**config.mk**
```make
export PLATFORM = asap7
export DESIGN_NAME = pipeline_hazard_ctrl
export DESIGN_NICKNAME = d
export VERILOG_FILES = /design/src/rtl/pipeline_hazard_ctrl.sv
export SDC_FILE = /design/constraint.sdc
export NUM_CORES = 1
export LEC_CHECK = 0
export BUFFER_PORTS_ARGS = -buffer_cell BUFx2_ASAP7_75t_R
export CORE_UTILIZATION = 40
export CORNER = BC
export DETAILED_ROUTE_END_ITERATION = 12
export SLEW_MARGIN = 0
export SYNTH_ARGS = -nofsm -noshare
export SYNTH_HDL_FRONTEND = slang
export SYNTH_SLANG_ARGS = --single-unit
```
**constraint.sdc**
```tcl
# times in ps, capacitances in fF
create_clock -name clk_i -period 280 [get_ports clk_i]
set_clock_uncertainty 10 [all_clocks]
set_input_delay 42 -clock clk_i [delete_from_list [all_inputs] [get_ports clk_i]]
set_output_delay 42 -clock clk_i [all_outputs]
set_load 5 [all_outputs]
```
**src/rtl/pipeline_hazard_ctrl.sv**
```systemverilog
// Stall/flush controller for the 5-stage MIPS pipeline: load-use bubbles, branch/jump
// squashes, data-memory wait with timeout, and saturating stall/flush counters.
module pipeline_hazard_ctrl #(
   parameter int MEM_TIMEOUT = 15,
   parameter int CNT_W       = 16
) (
   input  logic             clk_i,
   input  logic             reset_i,
   input  logic             idex_MemRead_i,
   input  logic [4:0]       idex_Rt_i,
   input  logic [4:0]       ifid_Rs_i,
   input  logic [4:0]       ifid_Rt_i,
   input  logic             ifid_use_rs_i,
   input  logic             ifid_use_rt_i,
   input  logic             id_jump_i,
   input  logic             ex_branch_taken_i,
   input  logic             exmem_mem_req_i,
   input  logic             dmem_ready_i,
   output logic             pc_en_o,
   output logic             ifid_en_o,
   output logic             ifid_flush_o,
   output logic             idex_en_o,
   output logic             idex_flush_o,
   output logic             exmem_en_o,
   output logic             memwb_flush_o,
   output logic             mem_err_o,
   output logic [CNT_W-1:0] stall_cnt_o,
   output logic [CNT_W-1:0] flush_cnt_o
);

   typedef enum logic [1:0] {RUN, MEMWAIT, ERR} state_t;

   // wait_cnt counts stall cycles already completed, so the timeout fires at the end of
   // stall cycle MEM_TIMEOUT, i.e. when MEM_TIMEOUT-1 cycles have been completed before it.
   localparam logic [7:0]       LAST_WAIT = 8'(MEM_TIMEOUT - 1);
   localparam logic [CNT_W-1:0] CNT_MAX   = '1;

   state_t           state_q, state_d;
   logic [7:0]       wait_cnt_q, wait_cnt_d;
   logic             mem_err_q, mem_err_d;
   logic [CNT_W-1:0] stall_cnt_q, stall_cnt_d;
   logic [CNT_W-1:0] flush_cnt_q, flush_cnt_d;

   logic memStall;
   logic loadUse;

   assign memStall = exmem_mem_req_i & ~dmem_ready_i;
   assign loadUse  = idex_MemRead_i & (idex_Rt_i != 5'd0) &
                     ((ifid_use_rs_i & (ifid_Rs_i == idex_Rt_i)) |
                      (ifid_use_rt_i & (ifid_Rt_i == idex_Rt_i)));

   always_comb begin
      pc_en_o       = 1'b1;
      ifid_en_o     = 1'b1;
      ifid_flush_o  = 1'b0;
      idex_en_o     = 1'b1;
      idex_flush_o  = 1'b0;
      exmem_en_o    = 1'b1;
      memwb_flush_o = 1'b0;
      if (reset_i) begin
         pc_en_o       = 1'b0;
         ifid_en_o     = 1'b0;
         idex_en_o     = 1'b0;
         exmem_en_o    = 1'b0;
         ifid_flush_o  = 1'b1;
         idex_flush_o  = 1'b1;
         memwb_flush_o = 1'b1;
      end else if ((state_q == ERR) || memStall) begin
         pc_en_o       = 1'b0;
         ifid_en_o     = 1'b0;
         idex_en_o     = 1'b0;
         exmem_en_o    = 1'b0;
         memwb_flush_o = 1'b1;
      end else if (ex_branch_taken_i) begin
         ifid_flush_o = 1'b1;
         idex_flush_o = 1'b1;
      end else if (loadUse) begin
         pc_en_o      = 1'b0;
         ifid_en_o    = 1'b0;
         idex_flush_o = 1'b1;
      end else if (id_jump_i) begin
         ifid_flush_o = 1'b1;
      end
   end

   always_comb begin
      state_d    = state_q;
      wait_cnt_d = wait_cnt_q;
      mem_err_d  = mem_err_q;
      case (state_q)
         RUN: begin
            wait_cnt_d = 8'd0;
            if (memStall) begin
               if (LAST_WAIT == 8'd0) begin
                  state_d   = ERR;
                  mem_err_d = 1'b1;
               end else begin
                  state_d    = MEMWAIT;
                  wait_cnt_d = 8'd1;
               end
            end
         end
         MEMWAIT: begin
            if (dmem_ready_i || !exmem_mem_req_i) begin
               state_d    = RUN;
               wait_cnt_d = 8'd0;
            end else if (wait_cnt_q == LAST_WAIT) begin
               state_d    = ERR;
               wait_cnt_d = 8'd0;
               mem_err_d  = 1'b1;
            end else begin
               wait_cnt_d = wait_cnt_q + 8'd1;
            end
         end
         ERR:     state_d = ERR;
         default: state_d = RUN;
      endcase

      stall_cnt_d = stall_cnt_q;
      flush_cnt_d = flush_cnt_q;
      if (!pc_en_o && (stall_cnt_q != CNT_MAX)) stall_cnt_d = stall_cnt_q + CNT_W'(1);
      if (ifid_flush_o && (flush_cnt_q != CNT_MAX)) flush_cnt_d = flush_cnt_q + CNT_W'(1);
   end

   always_ff @(posedge clk_i) begin
      if (reset_i) begin
         state_q     <= RUN;
         wait_cnt_q  <= 8'd0;
         mem_err_q   <= 1'b0;
         stall_cnt_q <= '0;
         flush_cnt_q <= '0;
      end else begin
         state_q     <= state_d;
         wait_cnt_q  <= wait_cnt_d;
         mem_err_q   <= mem_err_d;
         stall_cnt_q <= stall_cnt_d;
         flush_cnt_q <= flush_cnt_d;
      end
   end

   assign mem_err_o   = mem_err_q;
   assign stall_cnt_o = stall_cnt_q;
   assign flush_cnt_o = flush_cnt_q;

endmodule

```
==> qor.txt, run 1 <==
largest net degree at the start of global routing - 30
worst reg2reg startpoint - flush_cnt_o[2]
Power Dens Cells - 11590 nW/µm²
Worst Path Required - 228 ps
M3 Wirelength - 290 µm
critical path capture point type - primary output
CTS tree - built
DP HPWL - 512.9 µm
DRT antenna net count - 0
post-layout util - 0.4908
num ports - 64
Initial Util - 0.4119
Antenna diodes - 0
maximum operating frequency - 3782 MHz
Buffers on Ports - 63
FP Rows - 34
period utilisation layout - 0.9444
post-synthesis cell area - 35.33 µm²
FF-to-FF path depth - 6
first-pass GRT wire length - 1073 µm
status - complete, no violations
synthesized flop and latch total - 43
share of cells above drive strength 1 - 0.3533
M2 WL - 281 µm
total wire length - 650 µm
Syn Area/Cell - 0.1214 µm²
max cap viols - 0
Detailed Routing Iterations Pass 1 - 3
hold crit path type - in -> reg
CTS clock-pin slew for the worst setup and hold paths - 29 ps
total track usage - 0.06297
chip width - 11.40 µm
GP Congestion - 0.5520
M2 Track Usage GR - 0.1441
fin crit period - 264.4 ps
Skew-Pair Late Insertion Delay - 41 ps
Setup-failing EPs final - 0
cts repair resizes - 0
Final Hold Vio Count - 0
hold_buf cts - 0
Num CTS Buffers - 5
Main synth FF type - DFFHQNx1
setup bufs post-CTS - 0
Max Slew Vio Count - 0
Fill cells - 486
critical path arrival - 212 ps
Area Overhead vs Synth - 19.15%
WL/cell - 1.551 µm
CP startpoint kind - flop
M3 Track Usage GR - 0.1168
synth unique cells - 32
Slew headroom - 0.7634
global route overflow - 0
die height - 11.40 µm
vias in the first global route - 2500
worst slew pin tran - 75.71 ps
DIE AREA - 129.9 µm²
Worst VDD drop - 4.231 mV
Hold Path End - mem_err_o
root buf cell - BUFx2
Hold Path Origin - reset_i
Sink Count - 43
WHS Path Cells - 2
FF-to-FF setup slack - 23 ps
H-tree Lvls - 2
setup TNS - 0 ps
Synth Instances - 291
crit path max fanout - 9
Seq/Total Area, Yosys - 0.3549
WL M4 - 51 µm
Leak - 0.02683 µW
Core Region - 85.76 µm²
post-route DRC violation count - 0
final net count - 374
DR iter-0 viols - 42
GRT Max-Usage Layer - M2
Syn Nets - 315
crit path kind - reg -> out
ys async rst share - 0
M4 usage - 0.02938
DR vias/cell - 6.291
RR Endpoint - flush_cnt_o[6]
Syn. warnings - 1
Vias - 2636
RSZ-0062 raised after global routing - false
clk buf depth - 2
layout make-up:
cell class | instances | area [µm²] | area share
inverters | 46 | 2.012 | 0.04780
flip-flops and latches | 43 | 12.54 | 0.2979
well taps | 68 | 1.983 | 0.04711
multi-input cells | 188 | 19.60 | 0.4655
clock buffers | 8 | 1.108 | 0.02632
repair buffers | 66 | 4.855 | 0.1153
synthesized netlist by cell type, types with 2 or more instances:
cell type  instances  area share
AO21x1            20       0.050
OR3x1             20       0.050
INVx1             46       0.057
NOR2x1            14       0.035
OAI21x1           13       0.043
XNOR2x2           11       0.050
AOI21x1            8       0.026
OA211x2            9       0.030
OA31x2             2       0.012
OR2x2             12       0.030
BUFx3              3      0.0074
OR4x1             10       0.029
AND2x2             7       0.017
OR5x1              4       0.013
AND5x1             2      0.0066
NAND2x1           14       0.035
BUFx2              9       0.019
AOI22x1            2      0.0083
XOR2x2             2      0.0091
AND4x1             7       0.020
OA21x2             3      0.0087
AND3x1            21       0.052
DFFHQNx1          43        0.35
metrics by stage:
step	instances	instance area [µm²]	setup WS [ps]	hold WS, ps	power, µW
finish	419	42.09	15.58	12.54	488.0
global route	419	42.09	7.207	12.41	499.8
CTS	419	42.09	15.35	12.58	492.0
detailed placement	411	40.98	19.17	26.51	317.4
global placement	411	40.98	21.65	26.42	317.3
floorplan	291	35.33	40.17	25.39	301.6
cell families (layout without fill, tap and decap cells):
family	after synthesis	count (layout)	synth area share
compound gates	62	62	0.2010
xor+xnor	13	13	0.05902
buf+inv	60	120	0.09038
flops	43	43	0.3549
simple gates	113	113	0.2947
flip-flops by register name, indices dropped and copies added, names as in the netlist:
signal and cells:
flush_cnt_o 16, stall_cnt_o 16, wait_cnt_q 8, state_q 2
mem_err_o 1
metal layers:
layer | up-vias | part of all wire
M7 | - | 0
M6 | 0 | 0
M5 | 0 | 0.040
M4 | 33 | 0.078
M3 | 104 | 0.45
M2 | 1394 | 0.43
M1 | 1105 | -
power by group:
| part | internal [µW] | switching, µW | leakage [µW] |
|---|---|---|---|
| clock network | 101 | 79.6 | 0.000946 |
| logic | 31.6 | 37.4 | 0.0188 |
| registers | 235 | 4.17 | 0.00707 |
worst max-delay path, stage by stage, from the launching register on:
cell and delay (ps):
DFFHQNx1 51, INVx1 15, OA22x2 23, AO21x1 16, OAI21x1 11, INVx1 27, BUFx2 28
cell usage in the layout (no fill, tap or decap), types with 2 or more instances in the layout:
cell type   n
OR5x1       4
AO21x1     20
INVx1      46
OR3x1      20
AND4x1      7
OR2x2      12
XOR2x2      2
AND2x2      7
OA211x2     9
OR4x1      10
OA31x2      2
AOI22x1     2
AND3x1     21
BUFx3       3
XNOR2x2    11
NAND2x1    14
AND5x1      2
DFFHQNx1   43
AOI21x1     8
NOR2x1     14
OA21x2      3
OAI21x1    13
BUFx2      69
worst max path at each step:
stage / start / to / slack (ps) / cells past startpoint
final: state_q[0] / ifid_flush_o / 16 / 6
after global routing: state_q[0] / ifid_flush_o / 7 / 6
after CTS: state_q[0] / ifid_flush_o / 15 / 6
after detailed placement: flush_cnt_o[2] / flush_cnt_o[4] / 19 / 6
after global placement: flush_cnt_o[2] / flush_cnt_o[4] / 22 / 6
after floorplan: stall_cnt_o[0] / stall_cnt_o[7] / 40 / 8
No activity file was read; power rests on OpenSTA's default activity.
==> run 2, diff against run 1 <==
- CORE_ASPECT_RATIO: default -> 0.9
- CORE_MARGIN: default -> 0.5
==> qor.txt, run 2 (synthesized netlist as in run 1, its figures left out) <==
critical path capture point type - primary output
most frequent cells in the layout - BUFx2, INVx1, DFFHQNx1, AND3x1
root buf cell - BUFx2
Buffers on Ports - 63
Sw Share - 0.2502
Detailed Routing Iterations Pass 1 - 2
chip width - 10.91 µm
num ports - 64
total wire length - 647 µm
Initial Util - 0.4160
Max Slew Vio Count - 0
max cap viols - 0
period utilisation layout - 0.9422
GP Congestion - 0.5460
post-route DRC violation count - 0
Setup-failing EPs final - 0
setup bufs post-CTS - 0
Num CTS Buffers - 5
vias in the first global route - 2514
DP HPWL - 495.9 µm
clock share of power - 0.370
Vias - 2687
FP Rows - 32
clk buf depth - 2
post-route insts no fill - 416
post-layout util - 0.4954
hold_buf cts - 0
Final Hold Vio Count - 0
CTS tree - built
critical path arrival - 212 ps
placed cells - 408
CP startpoint kind - flop
Power Dens Cells - 11630 nW/µm²
DIE AREA - 108.1 µm²
Worst VDD drop - 3.181 mV
die height - 9.915 µm
combinational power share - 0.142
hold crit path type - in -> reg
Sink Count - 43
crit path max fanout - 9
total track usage - 0.07555
first-pass GRT wire length - 1093 µm
Switch Pwr - 122.4 µW
Worst Path Required - 228 ps
Area Overhead vs Synth - 19.07%
share of cells above drive strength 1 - 0.3551
Fill cells - 469
P_int - 366.8 µW
Antenna diodes - 0
RSZ-0062 raised after global routing - false
maximum operating frequency - 3790 MHz
DRT antenna net count - 0
Leak - 0.02699 µW
CTS clock-pin slew for the worst setup and hold paths - 32 ps
H-tree Lvls - 2
global route overflow - 0
Skew-Pair Late Insertion Delay - 41 ps
sequential share of power - 0.488
largest net degree at the start of global routing - 30
DR vias/cell - 6.459
final net count - 375
Core Region - 84.91 µm²
WL/cell - 1.555 µm
worst slew pin tran - 78.47 ps
DR iter-0 viols - 78
fin crit period - 263.8 ps
crit path kind - reg -> out
Hold Slack - 13.66 ps
setup TNS - 0 ps
FF-to-FF setup slack - 19 ps
status - complete, no violations
Slew headroom - 0.7548
commonest non-fill, non-tap cell in the layout - BUFx2
cts repair resizes - 0
[run 2: changes by cell type in the layout (fill, tap and decap cells not counted), sizes merged]
cell,previous run,this run
BUF,74,75
[run 2: final timing paths]
| kind | from | end | cells past startpoint |
|---|---|---|---|
| worst max-delay path | state_q[0] | ifid_flush_o | 6 |
| worst min-delay path | reset_i | flush_cnt_o[15] | 2 |
| worst max register to register | stall_cnt_o[10] | stall_cnt_o[8] | 6 |
| worst min register to register | mem_err_o | mem_err_o | 1 |
[run 2: stage by stage]
| step | worst slack (ps) | cell area (µm²) | power [µW] |
|---|---|---|---|
| finish | 16.18 | 42.06 | 489.2 |
| CTS | 16.29 | 42.06 | 491.4 |
| floorplan | 40.17 | 35.33 | 301.6 |
| global placement | 25.23 | 40.96 | 317.3 |
| global route | 6.794 | 42.06 | 502.0 |
| detailed placement | 21.98 | 40.96 | 317.6 |
[run 2: per-layer routing]
metal  global-route usage  wire length [µm]
M7                      0                 0
M6                      0                 0
M5                0.02380                23
M4                0.02938                50
M3                 0.1301               268
M2                 0.1873               304
[run 2: cell type report]
| class | count | area, µm² | area share |
|---|---|---|---|
| well taps | 64 | 1.866 | 0.04437 |
| multi-input cells | 188 | 19.60 | 0.4659 |
| flip-flops and latches | 43 | 12.54 | 0.2981 |
| clock buffers | 8 | 1.108 | 0.02634 |
| repair buffers | 67 | 4.943 | 0.1175 |
| inverters | 46 | 2.012 | 0.04783 |
[run 2: power by group through the flow]
| stage | registers [µW] | clock network [µW] | logic [µW] |
|---|---|---|---|
| 2_1_floorplan | 247 | 0 | 54.1 |
| 3_3_place_gp | 248 | 0 | 69.5 |
| 3_5_place_dp | 248 | 0 | 69.7 |
| 4_1_cts | 239 | 183 | 69.8 |
| 5_1_grt | 239 | 191 | 72.0 |
| 6_report | 239 | 181 | 69.3 |
[run 2: worst max-delay path: stages (launching register included)]
cell      delay, ps
DFFHQNx1         51
INVx1            15
OA22x2           23
AO21x1           16
OAI21x1          10
INVx1            26
BUFx2            28
==> run 3, diff against run 2 <==
- RECOVER_POWER: default -> 100
==> qor.txt, run 3 (synthesized netlist as in run 1, its figures left out) <==
status - complete, no violations
Slew headroom - 0.7548
clk buf depth - 2
Core Region - 84.91 µm²
Buffers on Ports - 63
worst reg2reg startpoint - stall_cnt_o[10]
crit path to - ifid_flush_o
Final Instance Area - 42.05 µm²
worst path cell trace - INVx1 -> OA22x2 -> AO21x1 -> OAI21x1 -> INVx1 -> BUFx2
fin crit period - 263.8 ps
Buf/Inv on CP - 3
Skew-Pair Late Insertion Delay - 41 ps
cts repair resizes - 0
root buf cell - BUFx2
critical path capture point type - primary output
Worst VDD drop - 3.181 mV
FP Rows - 32
H-tree Lvls - 2
Antenna diodes - 0
CP most frequent cell - INVx1
vias in the first global route - 2514
period utilisation layout - 0.9422
Initial Util - 0.4160
max cap viols - 0
chip width - 10.91 µm
crit-path leading delay family - buffers and inverters
first-pass GRT wire length - 1093 µm
hold_buf cts - 0
most frequent cells in the layout - BUFx2, INVx1, DFFHQNx1, AND3x1
setup TNS - 0 ps
Post-DP Area - 40.96 µm²
num ports - 64
largest net degree at the start of global routing - 30
CTS tree - built
Critical path origin - state_q[0]
critical path arrival - 212 ps
worst slew pin tran - 78.47 ps
DR iter-0 viols - 78
final net count - 375
register area - 12.54 µm²
RSZ-0062 raised after global routing - false
Vias - 2687
DIE AREA - 108.1 µm²
DP HPWL - 495.9 µm
DR vias/cell - 6.459
FF-to-FF path depth - 6
Setup-failing EPs final - 0
dpl ws - 21.98 ps
setup bufs post-CTS - 0
total track usage - 0.07555
Setup WS post-layout - 16.18 ps
Detailed Routing Iterations Pass 1 - 2
total wire length - 647 µm
DRT antenna net count - 0
Sink Count - 43
CP startpoint kind - flop
post-route DRC violation count - 0
Leak - 0.02694 µW
Area Overhead vs Synth - 19.03%
Num CTS Buffers - 5
GP Congestion - 0.5460
crit path max fanout - 9
slowest cell on the critical path - DFFHQNx1
global route overflow - 0
WL/cell - 1.555 µm
Power Dens Cells - 11630 nW/µm²
maximum operating frequency - 3790 MHz
hold crit path type - in -> reg
Max Slew Vio Count - 0
Final Hold Vio Count - 0
commonest non-fill, non-tap cell in the layout - BUFx2
crit path kind - reg -> out
Multi-input gate area - 19.60 µm²
Fill cells - 469
cell depth of the worst setup path - 6
RR Endpoint - stall_cnt_o[8]
FF-to-FF setup slack - 19 ps
CTS clock-pin slew for the worst setup and hold paths - 32 ps
Worst Path Required - 228 ps
critical path's largest stage delay - 51 ps
share of cells above drive strength 1 - 0.3551
die height - 9.915 µm
[run 3: cell count changes in the layout (fill, tap and decap cells not counted)]
cell   previous run  this run
BUFx2            69        70
BUFx3             4         3
[run 3: metal layers]
layer,routed length [µm],GRT usage
M7,0,0
M6,0,0
M5,23,0.02380
M4,50,0.02938
M3,268,0.1301
M2,304,0.1873
[run 3: worst register-to-register path: stages (launching register included)]
cell and delay [ps]:
DFFHQNx1 53, OR4x1 36, OR5x1 38, AND4x1 16
AO22x2 41, NAND2x1 35, OA211x2 25
[run 3: worst min path at each step]
stage                       to      start  slack, ps  depth (start not counted)
6_report       flush_cnt_o[15]    reset_i         14                          2
5_1_grt        flush_cnt_o[15]    reset_i         12                          2
4_1_cts        flush_cnt_o[15]    reset_i         13                          2
3_5_place_dp         mem_err_o  mem_err_o         27                          1
3_3_place_gp         mem_err_o  mem_err_o         27                          1
2_1_floorplan        mem_err_o  mem_err_o         25                          1
[run 3: final cells by class]
cell class                 count  area share
sequential                    43      0.2982
timing repair buffer          67      0.1172
inverter                      46     0.04785
clock buffer                   8     0.02635
multi-input combinational    188      0.4660
tap                           64     0.04438
[run 3: report_power, final]
group	switching, µW	total [µW]	internal [µW]
sequential	4.07	239	235
clock	80.6	181	101
combinational	37.7	69.3	31.6
total	122	489	367
[run 3: per-stage QoR]
stage | std cells | total power (µW) | hold WS (ps) | utilization
final | 416 | 489.2 | 13.66 | 0.4952
after detailed placement | 408 | 317.6 | 26.91 | 0.4823
after floorplan | 291 | 301.6 | 25.39 | -
after CTS | 416 | 491.4 | 13.16 | 0.4954
after global routing | 416 | 502.0 | 12.23 | 0.4952
after global placement | 408 | 317.3 | 27.09 | 0.4823
